<file path="config.mk">
export PLATFORM = ihp-sg13g2
export DESIGN_NAME = fetch_unit
export DESIGN_NICKNAME = d
export VERILOG_FILES = /design/src/rtl/fetch_unit_pkg.sv /design/src/rtl/fetch_unit.sv
export SDC_FILE = /design/constraint.sdc
export NUM_CORES = 1
export LEC_CHECK = 0
export ABC_CLOCK_PERIOD_IN_PS = 1600
export BUFFER_PORTS_ARGS = -buffer_cell sg13g2_buf_2
export CAP_MARGIN = 20
export CORE_UTILIZATION = 54
export CTS_BUF_LIST = sg13g2_buf_8
export CTS_CLUSTER_DIAMETER = 80
export DETAILED_ROUTE_END_ITERATION = 12
export GPL_TIMING_DRIVEN = 1
export PLACE_DENSITY_LB_ADDON = 0.12
export SYNTH_ARGS = -nofsm -noshare
export SYNTH_HDL_FRONTEND = slang
export SYNTH_SLANG_ARGS = --single-unit
</file>
<file path="constraint.sdc">
create_clock -name clk -period 1.6 [get_ports clk]
set_input_delay 0.32 -clock clk [delete_from_list [all_inputs] [get_ports clk]]
set_output_delay 0.32 -clock clk [all_outputs]
set_load 0.005 [all_outputs]
</file>
<file path="src/rtl/fetch_unit_pkg.sv">
// fetch_unit_pkg: shared processor definitions (opcodes, fetch FSM states).
package fetch_unit_pkg;
  localparam logic [7:0] OPC_NOP  = 8'd2;
  localparam logic [7:0] OPC_CLAC = 8'd7;
  localparam logic [7:0] OPC_JUMP = 8'd29;
  localparam logic [7:0] OPC_JMPZ = 8'd32;
  localparam logic [7:0] OPC_JMNZ = 8'd37;
  typedef enum logic [2:0] {
    S_ADDR, S_DATA, S_PRESENT, S_OP_ADDR, S_OP_DATA, S_HALT
  } fetch_state_e;
endpackage

</file>
<file path="src/rtl/fetch_unit.sv">
// fetch_unit: instruction fetch FSM over a 1-cycle-latency IRAM; resolves jumps
// internally and presents all other opcodes to the control unit via valid/ready.
module fetch_unit
  import fetch_unit_pkg::*;
#(
  parameter int         ADDR_W  = 8,
  parameter logic [7:0] OP_NOP  = OPC_NOP,
  parameter logic [7:0] OP_JUMP = OPC_JUMP,
  parameter logic [7:0] OP_JMPZ = OPC_JMPZ,
  parameter logic [7:0] OP_JMNZ = OPC_JMNZ
) (
  input  logic              clk,
  input  logic              rst,
  output logic [ADDR_W-1:0] iram_addr,
  input  logic [7:0]        iram_dout,
  input  logic              z_flag,
  output logic [7:0]        instr,
  output logic              instr_valid,
  input  logic              instr_ready,
  output logic [ADDR_W-1:0] pc,
  output logic              halted,
  output logic [15:0]       retired
);
  fetch_state_e      state_q, state_d;
  logic [ADDR_W-1:0] pc_q, pc_d;
  logic [7:0]        instr_q, instr_d, op_q, op_d;
  logic [15:0]       retired_q, retired_d;
  logic              is_jmp, is_nop, taken, retire;
  always_ff @(posedge clk or posedge rst) begin
    if (rst) begin
      state_q   <= S_ADDR;
      pc_q      <= '0;
      instr_q   <= '0;
      op_q      <= '0;
      retired_q <= '0;
    end else begin
      state_q   <= state_d;
      pc_q      <= pc_d;
      instr_q   <= instr_d;
      op_q      <= op_d;
      retired_q <= retired_d;
    end
  end
  always_comb begin
    state_d = state_q;
    pc_d    = pc_q;
    instr_d = instr_q;
    op_d    = op_q;
    is_jmp  = iram_dout == OP_JUMP || iram_dout == OP_JMPZ || iram_dout == OP_JMNZ;
    is_nop  = iram_dout == OP_NOP;
    // op_q holds the jump opcode while its operand is fetched; z_flag only matters in S_OP_DATA
    taken   = op_q == OP_JUMP || (op_q == OP_JMPZ && z_flag) || (op_q == OP_JMNZ && !z_flag);
    retire  = (state_q == S_PRESENT && instr_ready) || state_q == S_OP_DATA;
    retired_d = (retire && retired_q != 16'hFFFF) ? retired_q + 16'd1 : retired_q;
    case (state_q)
      S_ADDR:    state_d = S_DATA;
      S_DATA: begin
        pc_d    = pc_q + 1'b1;
        op_d    = iram_dout;
        instr_d = (is_jmp || is_nop) ? instr_q : iram_dout;
        state_d = is_jmp ? S_OP_ADDR : is_nop ? S_HALT : S_PRESENT;
      end
      S_PRESENT: state_d = instr_ready ? S_ADDR : S_PRESENT;
      S_OP_ADDR: state_d = S_OP_DATA;
      S_OP_DATA: begin
        pc_d    = taken ? ADDR_W'(iram_dout) : pc_q + 1'b1;
        state_d = S_ADDR;
      end
      default:   state_d = state_q;
    endcase
  end
  assign iram_addr   = pc_q;
  assign pc          = pc_q;
  assign instr       = instr_q;
  assign instr_valid = state_q == S_PRESENT;
  assign halted      = state_q == S_HALT;
  assign retired     = retired_q;
endmodule

</file>
### Word-level counts from Yosys, hierarchy flattened

Index checks and enable logic that the tools add are counted.

| storage, ports and cells | value |
|---|---|
| bits of input ports | 12 |
| bits in registers | 43 |

| operators by class | value |
|---|---|
| reduce and logical (&&, ||, !) cells | 15 |
| bitwise operators | 1 |
| add/subtract/negate cells | 2 |
| eq/ne operators | 13 |
| mux-type cells | 6 |

Operators with widths:

| operator | count |
|---|---|
| == test 8 x 6 -> 1 bit, second input constant | 4 |
| adder 16 x 1 -> 16 bit, second input constant | 1 |
| == test 8 x 5 -> 1 bit, second input constant | 2 |
| != test 16 bit, second input constant | 1 |
| case mux 8 bit (2 select lines) | 1 |
| case mux 3 bit (5 select lines) | 1 |
| adder 8 x 1 -> 8 bit, second input constant | 1 |
| == test 8 x 2 -> 1 bit, second input constant | 1 |
| two-way mux 8 bit | 1 |
| == test 3 x 2 -> 1 bit, second input constant | 2 |
| == test 3 bit, second input constant | 2 |
| logical OR 1 bit | 6 |
| two-way mux 3 bit | 2 |
| nonzero test 5 bit | 1 |
| logical AND 1 bit | 4 |
| == test 3 x 1 -> 1 bit, second input constant | 1 |
| logical NOT 3 bit | 1 |
| two-way mux 2 bit | 1 |
| AND reduction 2 bit | 1 |
| nonzero test 2 bit | 1 |
| logical NOT 1 bit | 1 |
| inverter 1 bit | 1 |

### Logic depth before layout (Yosys ltp)

Gate-level depths: netlist of run 1.

| depth | value |
|---|---|
| depth in word-level cells | 6 |
| depth in mapped cells | 6 |

### Worst setup path before layout of run 1

Ideal clock, no wire load.

| path | value |
|---|---|
| kind | input to register |
| start | in instr_ready |
| end | reg retired_q[13] (netlist: retired[13]) |
| slack | 475 ps |
| arrival | 1002 ps |
| stages on the path | 5 |
| cell sequence | nand3b_1 a21o_2 nor4_2 and3_1 xor2_1 |

| between the ends | value |
|---|---|
| cells in the longest elaborated chain, start to end | 3 |

Ends and longest elaborated chain:

| item | RTL line | RTL |
|---|---|---|
| start, declared | fetch_unit.sv:19 | `input logic instr_ready,` |
| logical AND 1 bit | fetch_unit.sv:53 | `retire = (state_q == S_PRESENT && instr_ready) \|\| state_q == S_OP_DATA;` |
| logical OR 1 bit | fetch_unit.sv:53 |  |
| logical AND 1 bit | fetch_unit.sv:54 | `retired_d = (retire && retired_q != 16'hFFFF) ? retired_q + 16'd1 : retired_q;` |
| end signal, assigned | fetch_unit.sv:41 | `retired_q <= retired_d;` |
| end, declared | fetch_unit.sv:27 | `logic [15:0] retired_q, retired_d;` |

No other way between the ends.
A chain may end at the register's enable or synchronous reset.

### Final worst setup path of run 1

| path | value |
|---|---|
| start | reg state_q[0] |
| end | reg pc_q[7] (netlist: iram_addr[7]) |

| between the ends | value |
|---|---|
| cells in the longest elaborated chain, start to end | 2 |

Ends and longest elaborated chain:

| item | RTL line | RTL |
|---|---|---|
| start, declared | fetch_unit.sv:24 | `fetch_state_e state_q, state_d;` |
| start signal, assigned | fetch_unit.sv:37 | `state_q <= state_d;` |
| == test 3 bit or == test 3 x 1 -> 1 bit (tied branches) | fetch_unit.sv:55 | `case (state_q)` |
| case mux 8 bit (2 select lines) or nonzero test 2 bit (tied branches) | -- |  |
| end signal, assigned | fetch_unit.sv:38 | `pc_q <= pc_d;` |
| end, declared | fetch_unit.sv:25 | `logic [ADDR_W-1:0] pc_q, pc_d;` |

Parallel ways exist; a longest one is shown, timed or not.

==> impl_metrics.py, run 1 <==
metrics = {
    "critical_path": {
        "worstSetupPathType": "flip-flop to flip-flop",
        "crit_required_ps": 1640,
        "cp-end-kind": "flip-flop",
        "reg2reg_slack_ps": 370,
        "crit_arrival_ps": 1270,
        "start_kind": "flip-flop",
        "critPathMaxFanout": 8,
    },
    "route": {
        "wirelength_um": 6940,
        "avgViaCountPerCell": 5.86,
        "via_count": 1735,
        "wl_per_cell_um": 23.4,
        "drt-initial-drc-count": 119,
        "first_pass_iters": 4,
        "postRouteAntennaNets": 0,
        "drcViolationCount": 0,
    },
    "die": {
        "die_h_um": 121,
        "fp.dieW_um": 121,
        "die_area_mm2": 0.0146,
        "tap_cells": 0,
        "rows": 22,
        "start_util_pct": 56.0,
        "num_io_pins": 54,
        "coreArea_mm2": 0.00711,
    },
    "outcome": {
        "status": "finished clean",
    },
    "sta": {
        "finalCriticalPeriod_ps": 1230,
        "fin_tns_setup_ps": 0,
        "finalSetupViolations": 0,
        "drv_fanout": 0,
        "fin_skew_ps": 2.50,
        "tightest_slew_ps": 254,
        "max_freq_mhz": 813,
        "drv_slew": 0,
        "rsz0062_at_grt": "no",
        "fin_crit_sh_pct": 76.9,
        "final_hold_viol_count": 0,
        "relSlewSlack_pct": 89.9,
    },
    "finish": {
        "insertedDiodeCount": 0,
        "seqCellArea_mm2": 0.00211,
        "syn2layout_area_growth_pct": 18.8,
        "mostFrequentLayoutCell": "buf_2",
        "nets": 305,
        "layout_common_cells": "buf_2 (54), dfrbpq_1 (43), nand2_1 (18), nor2_1 (18), inv_1 (18)",
        "fillers": 348,
        "drive_gt1_share_pct": 25.3,
        "multi_input_area_mm2": 0.00169,
        "post-route-util_pct": 66.5,
    },
    "logic_synthesis": {
        "synth_area_mm2": 0.00398,
        "seq_area_frac_synth_pct": 53.0,
        "synth.distinct_cells": 36,
        "ys.flop_type": "dfrbpq_1",
        "synth_nets": 236,
        "syn_inst": 224,
        "ys_warn_count": 1,
        "synth-seq-cells": 43,
        "avgSynthCellArea_um2": 17.8,
    },
    "clock_network": {
        "clock_sinks": 43,
        "htree_levels": 3,
        "postCtsResizedCells": 0,
        "cts_buffers": 9,
        "cts_tree": "done",
        "path_clk_slew_ps": 30,
        "holdBufCountCts": 0,
        "clock-root-buffer": "buf_8",
        "clock_latency_ps": 170,
        "clockBufferDepth": 2,
        "post-cts-setup-buffers": 0,
    },
    "grt": {
        "metal2_usage_pct": 17.2,
        "grt_use_total_pct": 6.97,
        "grt_antenna_before_repair": 0,
        "grt_max_degree": 9,
        "grt_pass1_wl_um": 11200,
        "grt_overflow": 0,
        "grt.busiest_layer": "Metal2",
        "grt_use_metal3_pct": 11.3,
        "grt_pass1_vias": 1817,
        "grt_use_metal4_pct": 0,
    },
    "place": {
        "place.gp.congestion": 0.488,
        "port_buffers": 53,
        "dp_hpwl_um": 5470,
    },
    "run": {
        "maxCapViolCount": 0,
    },
    "power_and_ir_drop": {
        "powerDensity_mw_per_mm2": 450,
        "ir_drop_mv": 5.58,
        "leakage_nw": 177,
    },
    "worst_hold_path": {
        "min_path_type": "flip-flop to flip-flop",
    },
}
layout make-up:
class | count | share of cell area (%)
Timing Repair Buffer | 70 | 13.2
Clock buffer | 9 | 4.49
Sequential cell | 43 | 44.6
Clock inverter | 5 | 0.576
Inverter | 13 | 1.50
Multi-Input combinational cell | 156 | 35.7
synthesized netlist by cell type, types with 2 or more instances:
master     n  share of area [%]
inv_1     13                1.8
o21ai_1   13                3.0
nand2b_1   3               0.68
nor2_1    18                3.3
or2_1      7                1.6
nor4_1     4                1.1
mux2_2     2                1.0
nand4_1    7                1.9
dfrbpq_1  43                 53
nor2b_1    7                1.6
mux2_1    13                5.9
and3_1     3               0.96
a21oi_2    2               0.73
a22oi_1    3               0.82
nand2_1   18                3.3
or4_2      3                1.2
buf_1      9                1.6
nand3b_1   6                1.9
nand3_1   16                3.6
a21oi_1    9                2.1
xor2_1     4                1.5
xnor2_1    5                1.8
a21o_1     2               0.64
and2_1     2               0.46
per-stage QoR:
step	instances	area (um^2)	hold slack (ps)	worst slack (ps)	power, mW
after floorplan	224	3980	274	322	1.42
after global placement	282	4490	280	294	1.44
after detailed placement	282	4490	286	271	1.44
after CTS	296	4730	293	363	2.14
after global routing	296	4730	304	264	2.18
final	296	4730	287	370	2.13
sequential cells by signal, summed over array words and instances, names as in the netlist:
| name | cells |
|---|---|
| retired | 16 |
| state_q | 3 |
| op_q | 8 |
| instr | 8 |
| iram_addr | 8 |
kinds of logic (layout without fill, tap and decap cells):
family                 count (synthesis)  in the layout  share of synthesized area [%]
multiplexers                          15             15                           6.93
buffers and inverters                 25             97                           4.61
flip-flops                            43             43                           53.0
AND/OR/NAND/NOR                      101            101                           24.3
XOR/XNOR                               9              9                           3.28
AO/OA/AOI/OAI                         31             31                           7.94
worst paths after layout:
kind / from / endpoint / cells after the start
worst min-delay path: retired[4] / retired[4] / 1
worst max-delay path: state_q[0] / iram_addr[7] / 6
worst min register to register: retired[4] / retired[4] / 1
worst max register to register: state_q[0] / iram_addr[7] / 6
max in group asynchronous: rst / retired[13] / 4
min in group asynchronous: rst / instr[7] / 2
worst max-delay path, stage by stage (launching register included):
cell,delay [ps]
dfrbpq_1,220
or4_1,210
or3_1,140
a21oi_2,130
buf_1,180
or4_2,130
nand4_1,90
metal layers:
layer,part of all wire [%],vias to the layer above,routed length (um)
Metal3,44,25,3080
Metal4,1.7,0,117
Metal1,-,956,-
Metal2,54,754,3740
Metal5,0,-,0
power by group:
part	switching (mW)	internal, mW	total (mW)
logic	0.0276	0.0139	0.0415
clock network	0.273	0.422	0.696
registers	0	1.39	1.39
No activity file was read; power rests on OpenSTA's default activity.
==> run 2, diff against run 1 <==
--- a/config.mk
+++ b/config.mk
@@ -5,10 +5,10 @@
 export SDC_FILE = /design/constraint.sdc
 export NUM_CORES = 1
 export LEC_CHECK = 0
-export ABC_CLOCK_PERIOD_IN_PS = 1600
+export ABC_CLOCK_PERIOD_IN_PS = 990
 export BUFFER_PORTS_ARGS = -buffer_cell sg13g2_buf_2
 export CAP_MARGIN = 20
-export CORE_UTILIZATION = 54
+export CORE_UTILIZATION = 50
 export CTS_BUF_LIST = sg13g2_buf_8
 export CTS_CLUSTER_DIAMETER = 80
 export DETAILED_ROUTE_END_ITERATION = 12
==> constraint.sdc (replaced) <==
create_clock -name clk -period 0.99 [get_ports clk]
set_input_delay 0.198 -clock clk [delete_from_list [all_inputs] [get_ports clk]]
set_output_delay 0.198 -clock clk [all_outputs]
set_load 0.005 [all_outputs]
==> impl_metrics.py, run 2 (same netlist as run 1, synthesis figures left out) <==
metrics = {
    "critical_path": {
        "r2r-start": "state_q[1]",
        "critPathMaxFanout": 5,
        "cp-end-kind": "flip-flop",
        "rr_worst_depth": 5,
        "reg2reg_to": "retired[13]",
        "worstSetupPathType": "flip-flop to flip-flop",
        "crit_cells": 5,
        "slowest_stage": "nor4_2",
        "start_kind": "flip-flop",
        "crit_required_ps": 1030,
        "cp_cell_sequence": "nand2b_2 > a21o_2 > nor4_2 > and3_1 > xor2_1",
        "crit_family": "simple AND/OR/NAND/NOR gates",
        "worst-path-buf-inv": 0,
        "reg2reg_slack_ps": -100,
        "crit_arrival_ps": 1130,
        "cp_slowest_stage_delay_ps": 200,
    },
    "power_and_ir_drop": {
        "clkPwrFrac_pct": 33.2,
        "ir_drop_mv": 10.5,
        "p_sw_share_pct": 14.9,
        "power.switching_uw": 521,
        "power_frac_seq_pct": 64.3,
        "leakage_nw": 172,
        "power_frac_comb_pct": 2.5,
        "total_power_mw": 3.49,
        "p_int_mw": 2.97,
        "powerDensity_mw_per_mm2": 625,
    },
    "sta": {
        "drv_fanout": 0,
        "tightest_slew_ps": 184,
        "drv_slew": 0,
        "max_freq_mhz": 919,
        "relSlewSlack_pct": 92.7,
        "finalCriticalPeriod_ps": 1090,
        "fin_tns_setup_ps": -1700,
        "fin_crit_sh_pct": 110,
        "worst_slack_ps": -98.6,
        "hold_slack_ps": 251,
        "final_hold_viol_count": 0,
        "fin_skew_ps": 4.06,
        "finalSetupViolations": 34,
        "rsz0062_at_grt": "yes",
    },
    "finish": {
        "final_cells": 381,
        "insertedDiodeCount": 0,
        "layout_common_cells": "buf_1 (73), buf_2 (72), dfrbpq_1 (34)",
        "drive_gt1_share_pct": 33.9,
        "largest_reg_flops": 16,
        "final_cell_area_mm2": 0.00558,
        "mostFrequentLayoutCell": "buf_1",
        "post-route-util_pct": 72.3,
        "nets": 388,
        "syn2layout_area_growth_pct": 40.4,
    },
    "route": {
        "avgViaCountPerCell": 5.41,
        "via_count": 2060,
        "route.metal4.wl_um": 110,
        "wirelength_um": 8560,
        "drt-initial-drc-count": 130,
        "metal2_length_um": 4770,
        "drcViolationCount": 0,
        "first_pass_iters": 4,
        "postRouteAntennaNets": 0,
        "wl_per_cell_um": 22.5,
        "routed-wl-metal3_um": 3680,
    },
    "grt": {
        "grt_pass1_vias": 2225,
        "grt_use_total_pct": 7.78,
        "grt_antenna_before_repair": 0,
        "grt_pass1_wl_um": 13600,
        "grt_overflow": 0,
        "grt_max_degree": 9,
    },
    "place": {
        "dpl.cell_count": 349,
        "port_buffers": 53,
        "place.gp.congestion": 0.515,
        "pre_cts_slack_ps": -155,
        "placed_area_mm2": 0.00504,
        "dp_hpwl_um": 6190,
    },
    "worst_hold_path": {
        "holdCritStartpoint": "iram_dout[0]",
        "whs_path_depth": 2,
        "hold_end": "instr[0]",
        "min_path_type": "input pin to flip-flop",
    },
    "clock_network": {
        "clock_sinks": 43,
        "cts_tree": "done",
        "clockBufferDepth": 2,
        "cts_buffers": 9,
        "holdBufCountCts": 0,
        "htree_levels": 3,
        "clock_latency_ps": 170,
        "clock-root-buffer": "buf_8",
        "path_clk_slew_ps": 30,
    },
    "die": {
        "start_util_pct": 51.5,
        "coreArea_mm2": 0.00772,
        "die_h_um": 124,
        "fp.dieW_um": 124,
        "num_io_pins": 54,
        "tap_cells": 0,
        "rows": 23,
        "die_area_mm2": 0.0154,
    },
    "run": {
        "maxCapViolCount": 0,
    },
    "outcome": {
        "status": "finished, violations left",
        "violations": "negative setup slack",
    },
}
-- run 2: layer usage --
layer | vias up | global-route usage (%) | share of wire (%)
Metal5 | - | 0 | 0
Metal1 | 1119 | - | -
Metal4 | 0 | 0 | 1.3
Metal3 | 33 | 12.3 | 43
Metal2 | 908 | 19.8 | 56
-- run 2: cell type report --
cell class              instances  area, um^2
repair buffers                153        1360
clock inverters                 7        38.1
fillers                       368        2140
inverters                      13        72.6
multi-input cells             156        1780
clock buffers                   9         212
flip-flops and latches         43        2120
-- run 2: power groups by stage --
stage	Combinational, mW	Clock, mW	Sequential (mW)
floorplan	0.0233	0	2.27
global placement	0.0839	0	2.27
detailed placement	0.0850	0	2.27
CTS	0.0856	1.19	2.25
global route	0.0951	1.26	2.24
finish	0.0863	1.16	2.25
-- run 2: worst register-to-register path, stage delays in order, from the launching register on --
cell      delay (ps)
dfrbpq_2         190
nand2b_2         110
a21o_2           180
nor4_2           200
and3_1           170
xor2_1           110
-- run 2: worst max path at each step --
stage / startpoint / end / slack, ps
floorplan: op_q[1] / iram_addr[3] / -60
finish: state_q[1] / retired[13] / -100
CTS: op_q[1] / iram_addr[3] / -80
global route: state_q[1] / iram_addr[0] / -170
detailed placement: iram_dout[3] / instr[6] / -150
global placement: iram_dout[3] / state_q[0] / -80
-- run 2: what timing repair did --
| item | in CTS | in global routing |
|---|---|---|
| resized for setup | 17 | 21 |
| setup endpoints to repair | 34 | 42 |
| pin swaps | 19 | 21 |
| setup buffers | 11 | 10 |
==> run 3, diff against run 2 <==
--- a/config.mk
+++ b/config.mk
@@ -5,7 +5,7 @@
 export SDC_FILE = /design/constraint.sdc
 export NUM_CORES = 1
 export LEC_CHECK = 0
-export ABC_CLOCK_PERIOD_IN_PS = 990
+export ABC_CLOCK_PERIOD_IN_PS = 1000
 export BUFFER_PORTS_ARGS = -buffer_cell sg13g2_buf_2
 export CAP_MARGIN = 20
 export CORE_UTILIZATION = 50
==> constraint.sdc (replaced) <==
create_clock -name clk -period 1 [get_ports clk]
set_input_delay 0.2 -clock clk [delete_from_list [all_inputs] [get_ports clk]]
set_output_delay 0.2 -clock clk [all_outputs]
set_load 0.005 [all_outputs]
==> impl_metrics.py, run 3 (same netlist as run 1, synthesis figures left out) <==
metrics = {
    "place": {
        "place.gp.congestion": 0.518,
        "port_buffers": 53,
        "dpl.cell_count": 347,
        "placed_area_mm2": 0.00502,
        "dp_hpwl_um": 6230,
    },
    "critical_path": {
        "cp_cell_sequence": "nand3_1 > or2_1 > buf_1 > nor4_1 > buf_2 > a21o_1",
        "crit_arrival_ps": 1130,
        "cp_slowest_stage_delay_ps": 190,
        "cp-end-kind": "flip-flop",
        "crit_required_ps": 1050,
        "crit_family": "simple AND/OR/NAND/NOR gates",
        "critPathMaxFanout": 4,
        "worstSetupPathType": "flip-flop to flip-flop",
        "worst-path-buf-inv": 2,
        "start_kind": "flip-flop",
        "slowest_stage": "dfrbpq_1",
    },
    "sta": {
        "hold_slack_ps": 294,
        "drv_fanout": 0,
        "fin_skew_ps": 3.10,
        "max_freq_mhz": 929,
        "worst_slack_ps": -76.2,
        "finalCriticalPeriod_ps": 1080,
        "finalSetupViolations": 21,
        "relSlewSlack_pct": 92.1,
        "final_hold_viol_count": 0,
        "drv_slew": 0,
        "fin_crit_sh_pct": 108,
        "tightest_slew_ps": 199,
        "rsz0062_at_grt": "yes",
    },
    "finish": {
        "syn2layout_area_growth_pct": 39.6,
        "final_cells": 376,
        "nets": 383,
        "layout_common_cells": "buf_1 (72), buf_2 (68), dfrbpq_1 (36)",
        "mostFrequentLayoutCell": "buf_1",
        "final_cell_area_mm2": 0.00555,
        "largest_reg_flops": 16,
        "fillers": 378,
        "drive_gt1_share_pct": 32.4,
        "post-route-util_pct": 71.9,
        "insertedDiodeCount": 0,
    },
    "die": {
        "num_io_pins": 54,
        "die_area_mm2": 0.0154,
        "start_util_pct": 51.5,
        "fp.dieW_um": 124,
        "tap_cells": 0,
        "die_h_um": 124,
        "rows": 23,
        "coreArea_mm2": 0.00772,
    },
    "clock_network": {
        "path_clk_slew_ps": 30,
        "htree_levels": 3,
        "cts_tree": "done",
        "clock_latency_ps": 170,
        "cts_buffers": 9,
        "clockBufferDepth": 2,
        "clock-root-buffer": "buf_8",
        "clock_sinks": 43,
    },
    "route": {
        "wirelength_um": 8290,
        "first_pass_iters": 4,
        "avgViaCountPerCell": 5.53,
        "drt-initial-drc-count": 124,
        "wl_per_cell_um": 22.1,
        "via_count": 2078,
        "postRouteAntennaNets": 0,
        "drcViolationCount": 0,
    },
    "grt": {
        "grt_use_total_pct": 7.46,
        "grt_pass1_wl_um": 13100,
        "grt_overflow": 0,
        "grt_max_degree": 9,
        "grt_antenna_before_repair": 0,
        "grt_pass1_vias": 2184,
    },
    "power_and_ir_drop": {
        "power_frac_seq_pct": 64.4,
        "p_int_mw": 2.94,
        "powerDensity_mw_per_mm2": 622,
        "clkPwrFrac_pct": 33.1,
        "leakage_nw": 171,
        "power.switching_uw": 513,
        "p_sw_share_pct": 14.9,
        "ir_drop_mv": 10.4,
        "power_frac_comb_pct": 2.5,
    },
    "run": {
        "maxCapViolCount": 0,
    },
    "worst_hold_path": {
        "min_path_type": "input pin to flip-flop",
    },
    "outcome": {
        "violations": "negative setup slack",
        "status": "finished, violations left",
    },
}
==> run 3: timing repair <==
action	in CTS	in global routing
hold buffers	0	0
setup buffers	9	9
gates cloned	0	0
resized for setup	14	20
endpoints found under the setup margin	31	37
pin swaps	15	12
==> run 3: per-stage QoR <==
step                setup TNS [ps]  total power [mW]  worst slack, ps
floorplan                     -202              2.27            -52.4
global placement             -1280              2.32             -125
detailed placement           -1780              2.33             -142
CTS                           -592              3.47            -59.6
global route                 -2480              3.54             -139
finish                        -647              3.45            -76.2
==> run 3: final cells by class <==
type                       count  area, um^2  area share [%]
timing repair buffer         148        1330            23.9
multi-input combinational    156        1780            32.1
inverter                      13        72.6            1.31
clock inverter                 7        38.1           0.686
clock buffer                   9         212            3.82
sequential                    43        2120            38.2
==> run 3: worst min-delay path, delay by kind of cell <==
kind,cells,cell delay (ps)
buffers and inverters,2,120
multiplexers,1,80
==> run 3: power by group through the flow <==
| stage | registers, mW | clock network (mW) | logic, mW |
|---|---|---|---|
| after CTS | 2.22 | 1.16 | 0.0846 |
| after detailed placement | 2.24 | 0 | 0.0846 |
| final | 2.22 | 1.14 | 0.0868 |
| after floorplan | 2.24 | 0 | 0.0231 |
| after global placement | 2.24 | 0 | 0.0819 |
| after global routing | 2.22 | 1.22 | 0.0964 |
==> run 3: path summary, 6_finish.rpt <==
kind                         startpoint          end  slack [ps]  depth (start not counted)
min                        iram_dout[5]     instr[5]         290                          3
max reg2reg                  retired[2]  retired[15]         -80                          6
min in group asynchronous           rst      op_q[6]         300                          2
max                          retired[2]  retired[15]         -80                          6
min reg2reg                    instr[7]     instr[7]         300                          2
max in group asynchronous           rst  retired[15]         420                          4
==> run 3: metal layers <==
layer	routed length, um	track usage, %	vias up
Metal4	122	0.0915	0
Metal3	3810	12.3	24
Metal2	4360	18.2	943
Metal5	0	0	-
Metal1	-	-	1111
